### config.mk
export PLATFORM = asap7
export DESIGN_NAME = playlist_ctrl
export DESIGN_NICKNAME = d
export VERILOG_FILES = /design/src/rtl/playlist_ctrl.sv
export SDC_FILE = /design/constraint.sdc
export NUM_CORES = 1
export LEC_CHECK = 0
export CAP_MARGIN = 30
export CELL_PAD_IN_SITES_DETAIL_PLACEMENT = 1
export CELL_PAD_IN_SITES_GLOBAL_PLACEMENT = 2
export CORE_MARGIN = 1.2
export CORE_UTILIZATION = 42
export CORNER = WC
export DETAILED_ROUTE_END_ITERATION = 8
export DONT_BUFFER_PORTS = 1
export PLACE_DENSITY_LB_ADDON = 0.1
export SYNTH_ARGS = -nofsm -noshare
export SYNTH_HDL_FRONTEND = slang
export SYNTH_SLANG_ARGS = --single-unit
### constraint.sdc
# times in ps, capacitances in fF
create_clock -name i_clk -period 1020 [get_ports i_clk]
set_input_delay 306 -clock i_clk [delete_from_list [all_inputs] [get_ports i_clk]]
set_output_delay 306 -clock i_clk [all_outputs]
set_load 2 [all_outputs]
### src/rtl/playlist_ctrl.sv
// Playlist sequencer: turns play/next/prev button pulses and song_done into song
// select, play enable and reader reset, with a beat-counted gap between songs.
// Optional shuffle order is enabled with `define SHUFFLE_EN.
module playlist_ctrl #(
    parameter int NUM_SONGS = 4,
    parameter int GAP_BEATS = 4
) (
    input  logic       i_clk,
    input  logic       i_reset_n,
    input  logic       i_btn_play,
    input  logic       i_btn_next,
    input  logic       i_btn_prev,
    input  logic       i_repeat_all,
`ifdef SHUFFLE_EN
    input  logic       i_shuffle,
`endif
    input  logic       i_beat,
    input  logic       i_song_done,
    output logic [1:0] o_song,
    output logic       o_play,
    output logic       o_reader_reset,
    output logic       o_playlist_done,
    output logic [2:0] o_state_dbg
);

    localparam int IDX_W = 2;
    localparam int GAP_W = $clog2(GAP_BEATS + 1);

    localparam logic [2:0] S_IDLE  = 3'd0;
    localparam logic [2:0] S_LOAD  = 3'd1;
    localparam logic [2:0] S_PLAY  = 3'd2;
    localparam logic [2:0] S_PAUSE = 3'd3;
    localparam logic [2:0] S_GAP   = 3'd4;

    localparam logic [IDX_W-1:0] LAST_IDX = IDX_W'(NUM_SONGS - 1);
    localparam logic [GAP_W-1:0] GAP_LAST = GAP_W'(GAP_BEATS - 1);

    logic [2:0]       r_state;
    logic [IDX_W-1:0] r_idx;
    logic [GAP_W-1:0] r_gap_cnt;
    logic             r_load_cnt;
    logic             r_playlist_done;

    logic [2:0]       w_state_next;
    logic [IDX_W-1:0] w_idx_next;
    logic [GAP_W-1:0] w_gap_next;
    logic             w_load_next;
    logic             w_done_next;
    logic             w_gap_end;

    logic [IDX_W-1:0] w_inc;
    logic [IDX_W-1:0] w_dec;
    logic [IDX_W-1:0] w_next_pick;
    logic [IDX_W-1:0] w_gap_pick;
    logic             w_gap_stop;

    assign w_inc = (r_idx == LAST_IDX) ? '0 : IDX_W'(r_idx + 1'b1);
    assign w_dec = (r_idx == '0) ? LAST_IDX : IDX_W'(r_idx - 1'b1);

`ifdef SHUFFLE_EN
    logic [7:0]       r_lfsr;
    logic [2:0]       r_played;
    logic [IDX_W-1:0] w_rand;
    logic [IDX_W-1:0] w_shuf_pick;
    logic             w_lfsr_fb;

    // Fibonacci taps 8,6,5,4
    assign w_lfsr_fb   = r_lfsr[7] ^ r_lfsr[5] ^ r_lfsr[4] ^ r_lfsr[3];
    assign w_rand      = IDX_W'(32'(r_lfsr[1:0]) % NUM_SONGS);
    assign w_shuf_pick = (w_rand == r_idx) ? w_inc : w_rand;
    assign w_next_pick = i_shuffle ? w_shuf_pick : w_inc;
    assign w_gap_pick  = i_shuffle ? w_shuf_pick : w_inc;
    assign w_gap_stop  = i_shuffle
                       ? (!i_repeat_all && (32'(r_played) + 1 >= NUM_SONGS))
                       : (!i_repeat_all && (r_idx == LAST_IDX));

    always_ff @(posedge i_clk or negedge i_reset_n) begin
        if (!i_reset_n) begin
            r_lfsr   <= 8'hA5;
            r_played <= '0;
        end else begin
            r_lfsr <= {r_lfsr[6:0], w_lfsr_fb};
            if (r_state == S_IDLE && w_state_next == S_LOAD)
                r_played <= '0;
            else if (w_gap_end && r_played != 3'd7)
                r_played <= r_played + 3'd1;
        end
    end
`else
    assign w_next_pick = w_inc;
    assign w_gap_pick  = w_inc;
    assign w_gap_stop  = !i_repeat_all && (r_idx == LAST_IDX);
`endif

    // Priority next > prev > song_done > play; events a state ignores are not
    // considered present, so they never mask a lower-priority event.
    always_comb begin
        w_state_next = r_state;
        w_idx_next   = r_idx;
        w_gap_next   = r_gap_cnt;
        w_load_next  = r_load_cnt;
        w_done_next  = 1'b0;
        w_gap_end    = 1'b0;
        case (r_state)
            S_IDLE: begin
                if (i_btn_next)
                    w_idx_next = w_next_pick;
                else if (i_btn_prev)
                    w_idx_next = w_dec;
                else if (i_btn_play) begin
                    w_state_next = S_LOAD;
                    w_load_next  = 1'b0;
                end
            end
            S_LOAD: begin
                if (r_load_cnt) begin
                    w_state_next = S_PLAY;
                    w_load_next  = 1'b0;
                end else begin
                    w_load_next = 1'b1;
                end
            end
            S_PLAY: begin
                if (i_btn_next) begin
                    w_idx_next   = w_next_pick;
                    w_state_next = S_LOAD;
                    w_load_next  = 1'b0;
                end else if (i_btn_prev) begin
                    w_idx_next   = w_dec;
                    w_state_next = S_LOAD;
                    w_load_next  = 1'b0;
                end else if (i_song_done) begin
                    w_state_next = S_GAP;
                    w_gap_next   = '0;
                end else if (i_btn_play) begin
                    w_state_next = S_PAUSE;
                end
            end
            S_PAUSE: begin
                if (i_btn_next) begin
                    w_idx_next   = w_next_pick;
                    w_state_next = S_LOAD;
                    w_load_next  = 1'b0;
                end else if (i_btn_prev) begin
                    w_idx_next   = w_dec;
                    w_state_next = S_LOAD;
                    w_load_next  = 1'b0;
                end else if (i_btn_play) begin
                    w_state_next = S_PLAY;
                end
            end
            S_GAP: begin
                if (i_btn_next) begin
                    w_idx_next   = w_next_pick;
                    w_state_next = S_LOAD;
                    w_load_next  = 1'b0;
                end else if (i_btn_prev) begin
                    w_idx_next   = w_dec;
                    w_state_next = S_LOAD;
                    w_load_next  = 1'b0;
                end else if (i_btn_play) begin
                    w_state_next = S_IDLE;
                end else if (i_beat) begin
                    if (r_gap_cnt == GAP_LAST) begin
                        w_gap_end  = 1'b1;
                        w_gap_next = '0;
                        if (w_gap_stop) begin
                            w_idx_next   = '0;
                            w_state_next = S_IDLE;
                            w_done_next  = 1'b1;
                        end else begin
                            w_idx_next   = w_gap_pick;
                            w_state_next = S_LOAD;
                            w_load_next  = 1'b0;
                        end
                    end else begin
                        w_gap_next = GAP_W'(r_gap_cnt + 1'b1);
                    end
                end
            end
            default: begin
                w_state_next = S_IDLE;
            end
        endcase
    end

    always_ff @(posedge i_clk or negedge i_reset_n) begin
        if (!i_reset_n) begin
            r_state         <= S_IDLE;
            r_idx           <= '0;
            r_gap_cnt       <= '0;
            r_load_cnt      <= 1'b0;
            r_playlist_done <= 1'b0;
        end else begin
            r_state         <= w_state_next;
            r_idx           <= w_idx_next;
            r_gap_cnt       <= w_gap_next;
            r_load_cnt      <= w_load_next;
            r_playlist_done <= w_done_next;
        end
    end

    assign o_song          = r_idx;
    assign o_play          = (r_state == S_PLAY);
    assign o_reader_reset  = (r_state == S_IDLE) || (r_state == S_LOAD);
    assign o_playlist_done = r_playlist_done;
    assign o_state_dbg     = r_state;

endmodule
==> results.txt, run 1 <==
The run finished with clean final reports. The pin count of the biggest net entering global routing is 12. The area of the core region is 27.1 um2. Summed over all layers, the routed wires come to 246 um.

The area share of the largest cell type after synthesis is 0.314. The count of warnings emitted by yosys came out at 1. The most common library cell in the layout ignoring fill and taps is INVx1_ASAP7_75t_R.

The simple-gate share of the synthesized area came out at 0.283. The cell sitting at the root of the clock tree is a BUFx2_ASAP7_75t_R. The critical path endpoint category is a primary output. The average detailed-routed wire length per instance is 1.72 um. The first global-routing pass estimated roughly 420 um of wire.

The clock buffer count from CTS is 3. The share of the synthesized area in compound gates (AO/OA/AOI/OAI) came out at 0.268. The clock reaches the later pin of the worst-skew pair after 59 ps. The worst path meets setup with 394 ps of slack. The count of nets left with antenna violations once routing finished came out at 0.

The reg-to-reg endpoint is o_song[1]$_DFFE_PN0P_. The max-capacitance violation count is 0. The number of inserted diodes is 0. The measured slew at the worst slew-check pin came out at 157 ps. The required time reported for the critical path endpoint came out at 714 ps. The part of the Yosys area used for sequential elements is 0.314. The maximum fanout along the worst path came out at 10. The worst hold path begins at r_gap_cnt[2]$_DFFE_PN0P_. The total count of max-transition violations in the final report was 0.

The H-tree depth reported by CTS came out at 1. Across every metal layer, demand over resource in global routing totals 0.0552. The TritonCTS clock tree is done. Setup repair after global routing left no endpoint under its margin. Signal routing reaches up to M5.

In the layout the commonest cells are INVx1_ASAP7_75t_R, DFFASRHQNx1_ASAP7_75t_R, TIEHIx1_ASAP7_75t_R, OR3x1_ASAP7_75t_R, AO21x1_ASAP7_75t_R. The total grt overflow came out at 0. For the final routed database, the setup TNS stands at 0 ps. The synthesis-stage register bit count came out at 10. The total count of hold-check failures in the final report is 0. The M3 layer wire length in the routed design came out at ~110 um. Port buffering added 0 buffers. The number of vias in the routed layout came out at 908.

Of the total synthesized cell area, the portion taken by full adders, half adders and majority gates is 0. The detailed router finished its first iteration with 68 violations. The buffers inserted during post-CTS setup optimization is 0. Tracing the worst setup path back leads to its startpoint at o_state_dbg[1]$_DFFE_PN0P_.

The post-synthesis instance total came out at 99. The die width is 7.76 um. The worst-case setup slack after placement came out at approximately 460 ps. After synthesis, the largest family of logic cells by area is simple AND/OR/NAND/NOR gates. Setup violations remaining at the end of the flow were counted as 0. The die outline height is 7.76 um. The fraction of the cycle the final worst path needs came out at 0.614. The post-cts resize count is 0.

The count of different cell masters after synthesis is 32. The clock sink count came out at 10. In this run the critical register-to-register path is launched from o_state_dbg[2]$_DFFE_PN0P_. The setup path with the least slack is of type flop to primary output. After detailed routing, the M4 layer carries 27 um of wire. The detailed-routing iteration count for the pre-antenna-repair pass is 3. The post-cts hold buffer count is 0. The data arrival time of the critical path is 320 ps. The top achievable clock speed came out at 1.60 GHz. The slack of the worst reg-to-reg path is 600 ps. The cell area that synthesis handed to floorplanning was roughly 12 um2.

The worst-case clock buffer depth is 2. The total leakage power came out at about 0.12 uW. For the worst flop-to-flop path, the logic depth is 5.

The smallest clock period supported by the final layout is computed as 626 ps. Clock-pin slew was measured on the worst setup and hold paths at about 32 ps. STA classifies the critical path startpoint as a flop. The wire length on M2 is 103 um. The min-delay analysis places its worst path in the category flop to flop. The mean instance size in the synthesized netlist is 0.122 um2.

For this design the top-level I/O count stands at 16. The number of DRC violations after detailed routing came out at 0. The clock skew is 4.98 ps. IR analysis of the VDD net gives a maximum drop of 0.00189 V.

The area added between synthesis and finish came out at 9.78%. The share of post-route cells with drive strength above 1 is 0.248. Overall power consumption after layout is estimated at 53.0 uW. The weighted congestion at the end of routability-driven global placement came out at 0.491. The number of nets at the end of the flow came out at 114. In this run the worst setup path terminates at o_play. Row generation in the floorplan step produced 19 rows. The post-synthesis xor/xnor area fraction came out at 0.0133. The area enclosed by the die boundary came out at 60.2 um2.

Once layout is complete, the utilization of the core stands at 0.488. After synthesis, the cell types taking the most area are DFFASRHQNx1_ASAP7_75t_R, AO21x1_ASAP7_75t_R, OR3x1_ASAP7_75t_R, AND2x2_ASAP7_75t_R, AND3x1_ASAP7_75t_R. The power per standard cell area is 4000 mW/mm2.

The via count of the first global-routing pass came out at 869. The initial core utilization is 0.445. The headroom to the max-slew limit is 0.509. The HPWL after detailed placement is 200 um. The average vias per placed instance came out at 6.35.

DFFASRHQNx1_ASAP7_75t_R takes more of the synthesized area than any other cell.
[area by class of cell]
type,count,area (um2)
tap,38,1.11
clock buffer,4,0.394
inverter,14,0.714
tie,10,0.437
fill,202,13.9
multi-input combinational,67,6.81
sequential,10,3.79
[layer usage]
layer  track usage  up-vias
M1               -      351
M2           0.134      491
M5          0.0135        0
M3          0.0971       58
M7               0        -
M6               0        0
M4          0.0264        8
[sequential cells by signal, indices dropped and copies added (netlist names)]
signal	flops
o_playlist_done	1
r_load_cnt	1
o_song	2
o_state_dbg	3
r_gap_cnt	3
[critical path: stages (launching register included)]
cell and delay (ps):
DFFASRHQNx1_ASAP7_75t_R 146, INVx3_ASAP7_75t_R 53, AND3x1_ASAP7_75t_R 60
[cells in the mapped netlist]
library cell and instances:
AO32x1_ASAP7_75t_R 2, BUFx3_ASAP7_75t_R 1, INVx3_ASAP7_75t_R 1, INVx1_ASAP7_75t_R 11, AND3x1_ASAP7_75t_R 6, AO22x1_ASAP7_75t_R 1
XNOR2x2_ASAP7_75t_R 1, NOR2x1_ASAP7_75t_R 4, AOI21x1_ASAP7_75t_R 1, OR4x1_ASAP7_75t_R 4, OAI21x1_ASAP7_75t_R 3, AND4x1_ASAP7_75t_R 4
INVx5_ASAP7_75t_R 1, OR2x2_ASAP7_75t_R 1, OA211x2_ASAP7_75t_R 4, TIEHIx1_ASAP7_75t_R 1, OR3x1_ASAP7_75t_R 8, AO21x1_ASAP7_75t_R 8
AO21x2_ASAP7_75t_R 1, BUFx2_ASAP7_75t_R 3, OAI22x1_ASAP7_75t_R 1, AO221x1_ASAP7_75t_R 2, INVx2_ASAP7_75t_R 1, AOI22x1_ASAP7_75t_R 1
OA21x2_ASAP7_75t_R 4, BUFx6f_ASAP7_75t_R 2, NAND2x2_ASAP7_75t_R 1, OA22x2_ASAP7_75t_R 1, NAND2x1_ASAP7_75t_R 3, DFFASRHQNx1_ASAP7_75t_R 10
AND2x2_ASAP7_75t_R 6, BUFx4f_ASAP7_75t_R 1
[metrics by stage]
| step | instance area (um2) | hold slack [ps] | std cells |
|---|---|---|---|
| detailed placement | 12.9 | 92.1 | 139 |
| CTS | 13.3 | 91.8 | 143 |
| finish | 13.3 | 91.1 | 143 |
| global route | 13.3 | 93.4 | 143 |
| floorplan | 12.5 | 82.4 | 108 |
| global placement | 12.9 | 91.2 | 139 |
[cell families (layout without fill, tap and decap cells)]
logic type             after synthesis  in the layout
AND/OR/NAND/NOR                     37             37
flip-flops                          10             10
AO/OA/AOI/OAI                       29             29
other                                1             10
XOR/XNOR                             1              1
buffers and inverters               21             18
[power by group]
part           total (uW)  leakage (uW)  internal, uW  switching, uW
clock                8.05       0.00613          4.91           3.14
sequential           17.4        0.0209          11.8           5.53
combinational        27.6        0.0970          13.7           13.8
[worst min path at each step]
stage / to / slack [ps] / depth (start not counted)
2_1_floorplan: r_gap_cnt[2]$_DFFE_PN0P_ / 82 / 1
3_3_place_gp: r_gap_cnt[2]$_DFFE_PN0P_ / 91 / 1
3_5_place_dp: r_gap_cnt[2]$_DFFE_PN0P_ / 92 / 1
4_1_cts: r_gap_cnt[2]$_DFFE_PN0P_ / 92 / 1
5_1_grt: r_gap_cnt[2]$_DFFE_PN0P_ / 93 / 1
6_report: r_gap_cnt[2]$_DFFE_PN0P_ / 91 / 1
Power figures use the tool's default switching activity.
==> inputs of run 2 (changes only) <==
Settings changed: ABC_AREA set to 1, CORE_UTILIZATION 42 to 41.
Clock period 1020 ps to 605 ps, I/O delays scaled along.
==> results.txt, run 2 <==
The flow ran to the end, and the final reports show no timing, DRC or antenna violations. The M3 layer wire length in the routed design is 130 um (+18%). The simple-gate share of the synthesized area is 0.406 (+0.124). The headroom to the max-slew limit was 0.486 (-0.0235). The part of the Yosys area used for sequential elements was 0.252 (-0.0618). The detailed placer's ending HPWL came out at 236 um (+18%). The post-synthesis instance total came out at 115 (+16%). The type of the worst setup path is flop to primary output.

The die outline height was 8.46 um (+8.9%). The maximum VDD drop is 0.00124 V (-34%). The fraction of the cycle the final worst path needs came out at 0.870. The biggest area contributor in the post-synthesis netlist is DFFASRHQNx1_ASAP7_75t_R. The via count of the first global-routing pass came out at 967 (+11%). The sum of M4 wire segment lengths after detailed routing came to 22 um (-19%). The violation count after the first detailed-routing iteration was 9 (-87%). The count of different cell masters after synthesis came out at 28 (-13%). The required time reported for the critical path endpoint came out at 424 ps (-290 ps).

The synthesis-stage register bit count was 10 (unchanged). The total routing usage reported by global routing is 0.0523 (-0.00286). The detailed-routing iteration count for the pre-antenna-repair pass came out at 2 (-1). The worst-skew pair later-pin latency is 60 ps (about the same). TritonCTS built the clock tree. By area the synthesized netlist is led by DFFASRHQNx1_ASAP7_75t_R, OAI21x1_ASAP7_75t_R, NAND2x2_ASAP7_75t_R, NAND2x1_ASAP7_75t_R, NOR2x2_ASAP7_75t_R. The post-layout worst setup margin came to 78.6 ps (-315 ps). The weighted congestion at the end of routability-driven global placement came out at 0.479 (-2.4%).

The H-tree depth reported by CTS came to 1 (unchanged). The final core area utilization is 0.487 (-0.000841). The number of vias in the routed layout came out at 943 (+3.9%). The total number of placement rows is 21 (+2). The count of warnings emitted by yosys came out at 1 (unchanged).

The average detailed-routed wire length per instance came to 1.64 um (-4.5%). The number of DRC violations after detailed routing is 0 (unchanged). The buffers inserted during post-CTS setup optimization was 0 (unchanged). The shortest clock period the worst path allows after layout came out at about 530 ps. The most used flip-flop cell after synthesis is DFFASRHQNx1_ASAP7_75t_R. Setup repair after global routing left no endpoint under its margin. The mean instance size in the synthesized netlist came out at 0.131 um2 (+7.2%). The initial core utilization came out at 0.442 (-0.00237).

The final wirelength is 276 um (+12%). The max-capacitance violation count was 0 (unchanged). The clock buffer count from CTS came out at 3 (unchanged). The post-cts hold buffer count came out at 0 (unchanged).

The count of port buffers added during placement is 0 (unchanged). The share of the synthesized area in compound gates (AO/OA/AOI/OAI) is 0.179 (-0.0887). The root buffer cell is BUFx2_ASAP7_75t_R. The pin count of the biggest net entering global routing is 11 (-1). The wire length of the first global-routing pass came out at 457 um (+8.0%). After synthesis, the largest family of logic cells by area is simple AND/OR/NAND/NOR gates. The total count of max-transition violations in the final report is 0 (unchanged).

The share of post-route cells with drive strength above 1 came out at 0.278 (+0.0302). The worst-case clock buffer depth is 2 (unchanged). The data arrival time of the critical path came out at 345 ps (+25 ps). The setup TNS was 0 ps (unchanged). The die width came out at 8.46 um (+8.9%). The critical path endpoint category is a primary output. The startpoint kind of the worst setup timing path is a flop. The netlist area before placement came to 15.0 um2 (+25%). The fraction of synthesis flops using an asynchronous set or reset pin came to 1.00 (unchanged). The area of the core region came out at 34.0 um2 (+25%). The top-level port count is 16 (unchanged). The clock-pin slew on the worst setup and hold paths came out at 33 ps (about the same). The power per standard cell area is 7580 mW/mm2 (+90%). The post-cts resize count came out at 0 (unchanged). The number of inserted diodes came out at 0 (unchanged). Leaving out fill and tap cells, the most frequent cells in the layout are INVx1_ASAP7_75t_R, OAI21x1_ASAP7_75t_R, NAND2x1_ASAP7_75t_R, DFFASRHQNx1_ASAP7_75t_R, TIEHIx1_ASAP7_75t_R.

The sum of internal, switching and leakage power is 126 uW (+140%). The wire length on M2 is 114 um (+11%). The maximum fanout along the worst path is 7 (-3).

The measured slew at the worst slew-check pin is 165 ps (+7.51 ps). Counting instances in the post-synthesis netlist gives the leading cell types as INVx1_ASAP7_75t_R, OAI21x1_ASAP7_75t_R, NAND2x1_ASAP7_75t_R. The antenna violation net count after detailed routing is 0 (unchanged).

The area added between synthesis and finish came out at 10.2%. Timing would allow up to 1.90 GHz. The clock skew came out at 3.43 ps (-1.55 ps). The worst-case setup slack after placement is 151 ps (-306 ps). The average vias per placed instance is 5.61 (-12%). In this run the worst hold path is classified as primary input to async pin. The area share of the largest cell type after synthesis came out at 0.252 (-0.0618). The total count of hold-check failures in the final report came out at 0 (unchanged). The setup-violating endpoint count in the final report is 0 (unchanged).

The arithmetic-cell share of the synthesized area counting full adders, half adders and majority gates came to 0 (unchanged). The post-synthesis xor/xnor area fraction came out at 0.0436 (+0.0304). The number of nets at the end of the flow came out at 135 (+18%).

The clock sink count was 10 (unchanged). The total grt overflow is 0 (unchanged). The total leakage power came out at 0.154 uW (+24%). The area enclosed by the die boundary is 71.5 um2 (+19%).
-- run 2: cell types whose count changed in the layout (fill, tap and decap cells not counted), sizes merged, moves of 8 or more --
cell,previous run,this run
NOR2,4,15
NAND2,4,20
INV,14,22
OAI21,3,16
-- run 2: report_power, final --
| part | leakage [uW] | internal, uW | switching (uW) |
|---|---|---|---|
| logic | 0.126 | 31.9 | 47.6 |
| registers | 0.0212 | 21.3 | 10.5 |
| clock network | 0.00613 | 8.28 | 5.85 |
-- run 2: final cells by class --
type / count / area (um2)
fillers: 246 / 17.4
multi-input cells: 79 / 9.46
repair buffers: 1 / 0.0729
flip-flops and latches: 10 / 3.79
well taps: 42 / 1.22
clock buffers: 4 / 0.394
inverters: 22 / 1.18
tie cells: 10 / 0.437
-- run 2: path summary, 6_finish.rpt --
| check | startpoint | to | slack, ps | cells after the start |
|---|---|---|---|---|
| max in group asynchronous | i_reset_n | r_load_cnt$_DFFE_PN0P_ | 503 | 0 |
| setup reg to reg | o_state_dbg[2]$_DFFE_PN0P_ | o_state_dbg[0]$_DFFE_PN0P_ | 177 | 9 |
| hold / removal | i_reset_n | r_load_cnt$_DFFE_PN0P_ | 83 | 0 |
| setup / recovery | o_state_dbg[1]$_DFFE_PN0P_ | o_play | 79 | 3 |
| hold reg to reg | r_gap_cnt[2]$_DFFE_PN0P_ | r_gap_cnt[2]$_DFFE_PN0P_ | 93 | 1 |
| min in group i_clk | r_gap_cnt[2]$_DFFE_PN0P_ | r_gap_cnt[2]$_DFFE_PN0P_ | 93 | 1 |
-- run 2: kinds of logic (layout without fill, tap and decap cells) --
group | count (synthesis) | after routing
and+or+nand+nor | 51 | 51
other | 1 | 10
xor gates and xnor gates | 4 | 4
AOI/OAI and AO/OA | 24 | 24
buffers and inverters | 25 | 27
DFF | 10 | 10
-- run 2: metrics by stage --
| stage | hold slack, ps | cell area (um2) | std cells |
|---|---|---|---|
| floorplan | 86.9 | 15.4 | 124 |
| global placement | 92.4 | 16.2 | 164 |
| detailed placement | 92.7 | 16.2 | 164 |
| CTS | 81.1 | 16.6 | 168 |
| global route | 76.9 | 16.6 | 168 |
| finish | 83.0 | 16.6 | 168 |
-- run 2: critical path: stages, from the launching register on --
cell,delay (ps)
DFFASRHQNx1_ASAP7_75t_R,157
INVx4_ASAP7_75t_R,45
NAND3x1_ASAP7_75t_R,45
INVx1_ASAP7_75t_R,36
-- run 2: metal layers --
metal	share of wire	global-route usage
M7	0	0
M6	0	0
M5	0.033	0.0193
M4	0.080	0.0191
M3	0.47	0.101
M2	0.41	0.118
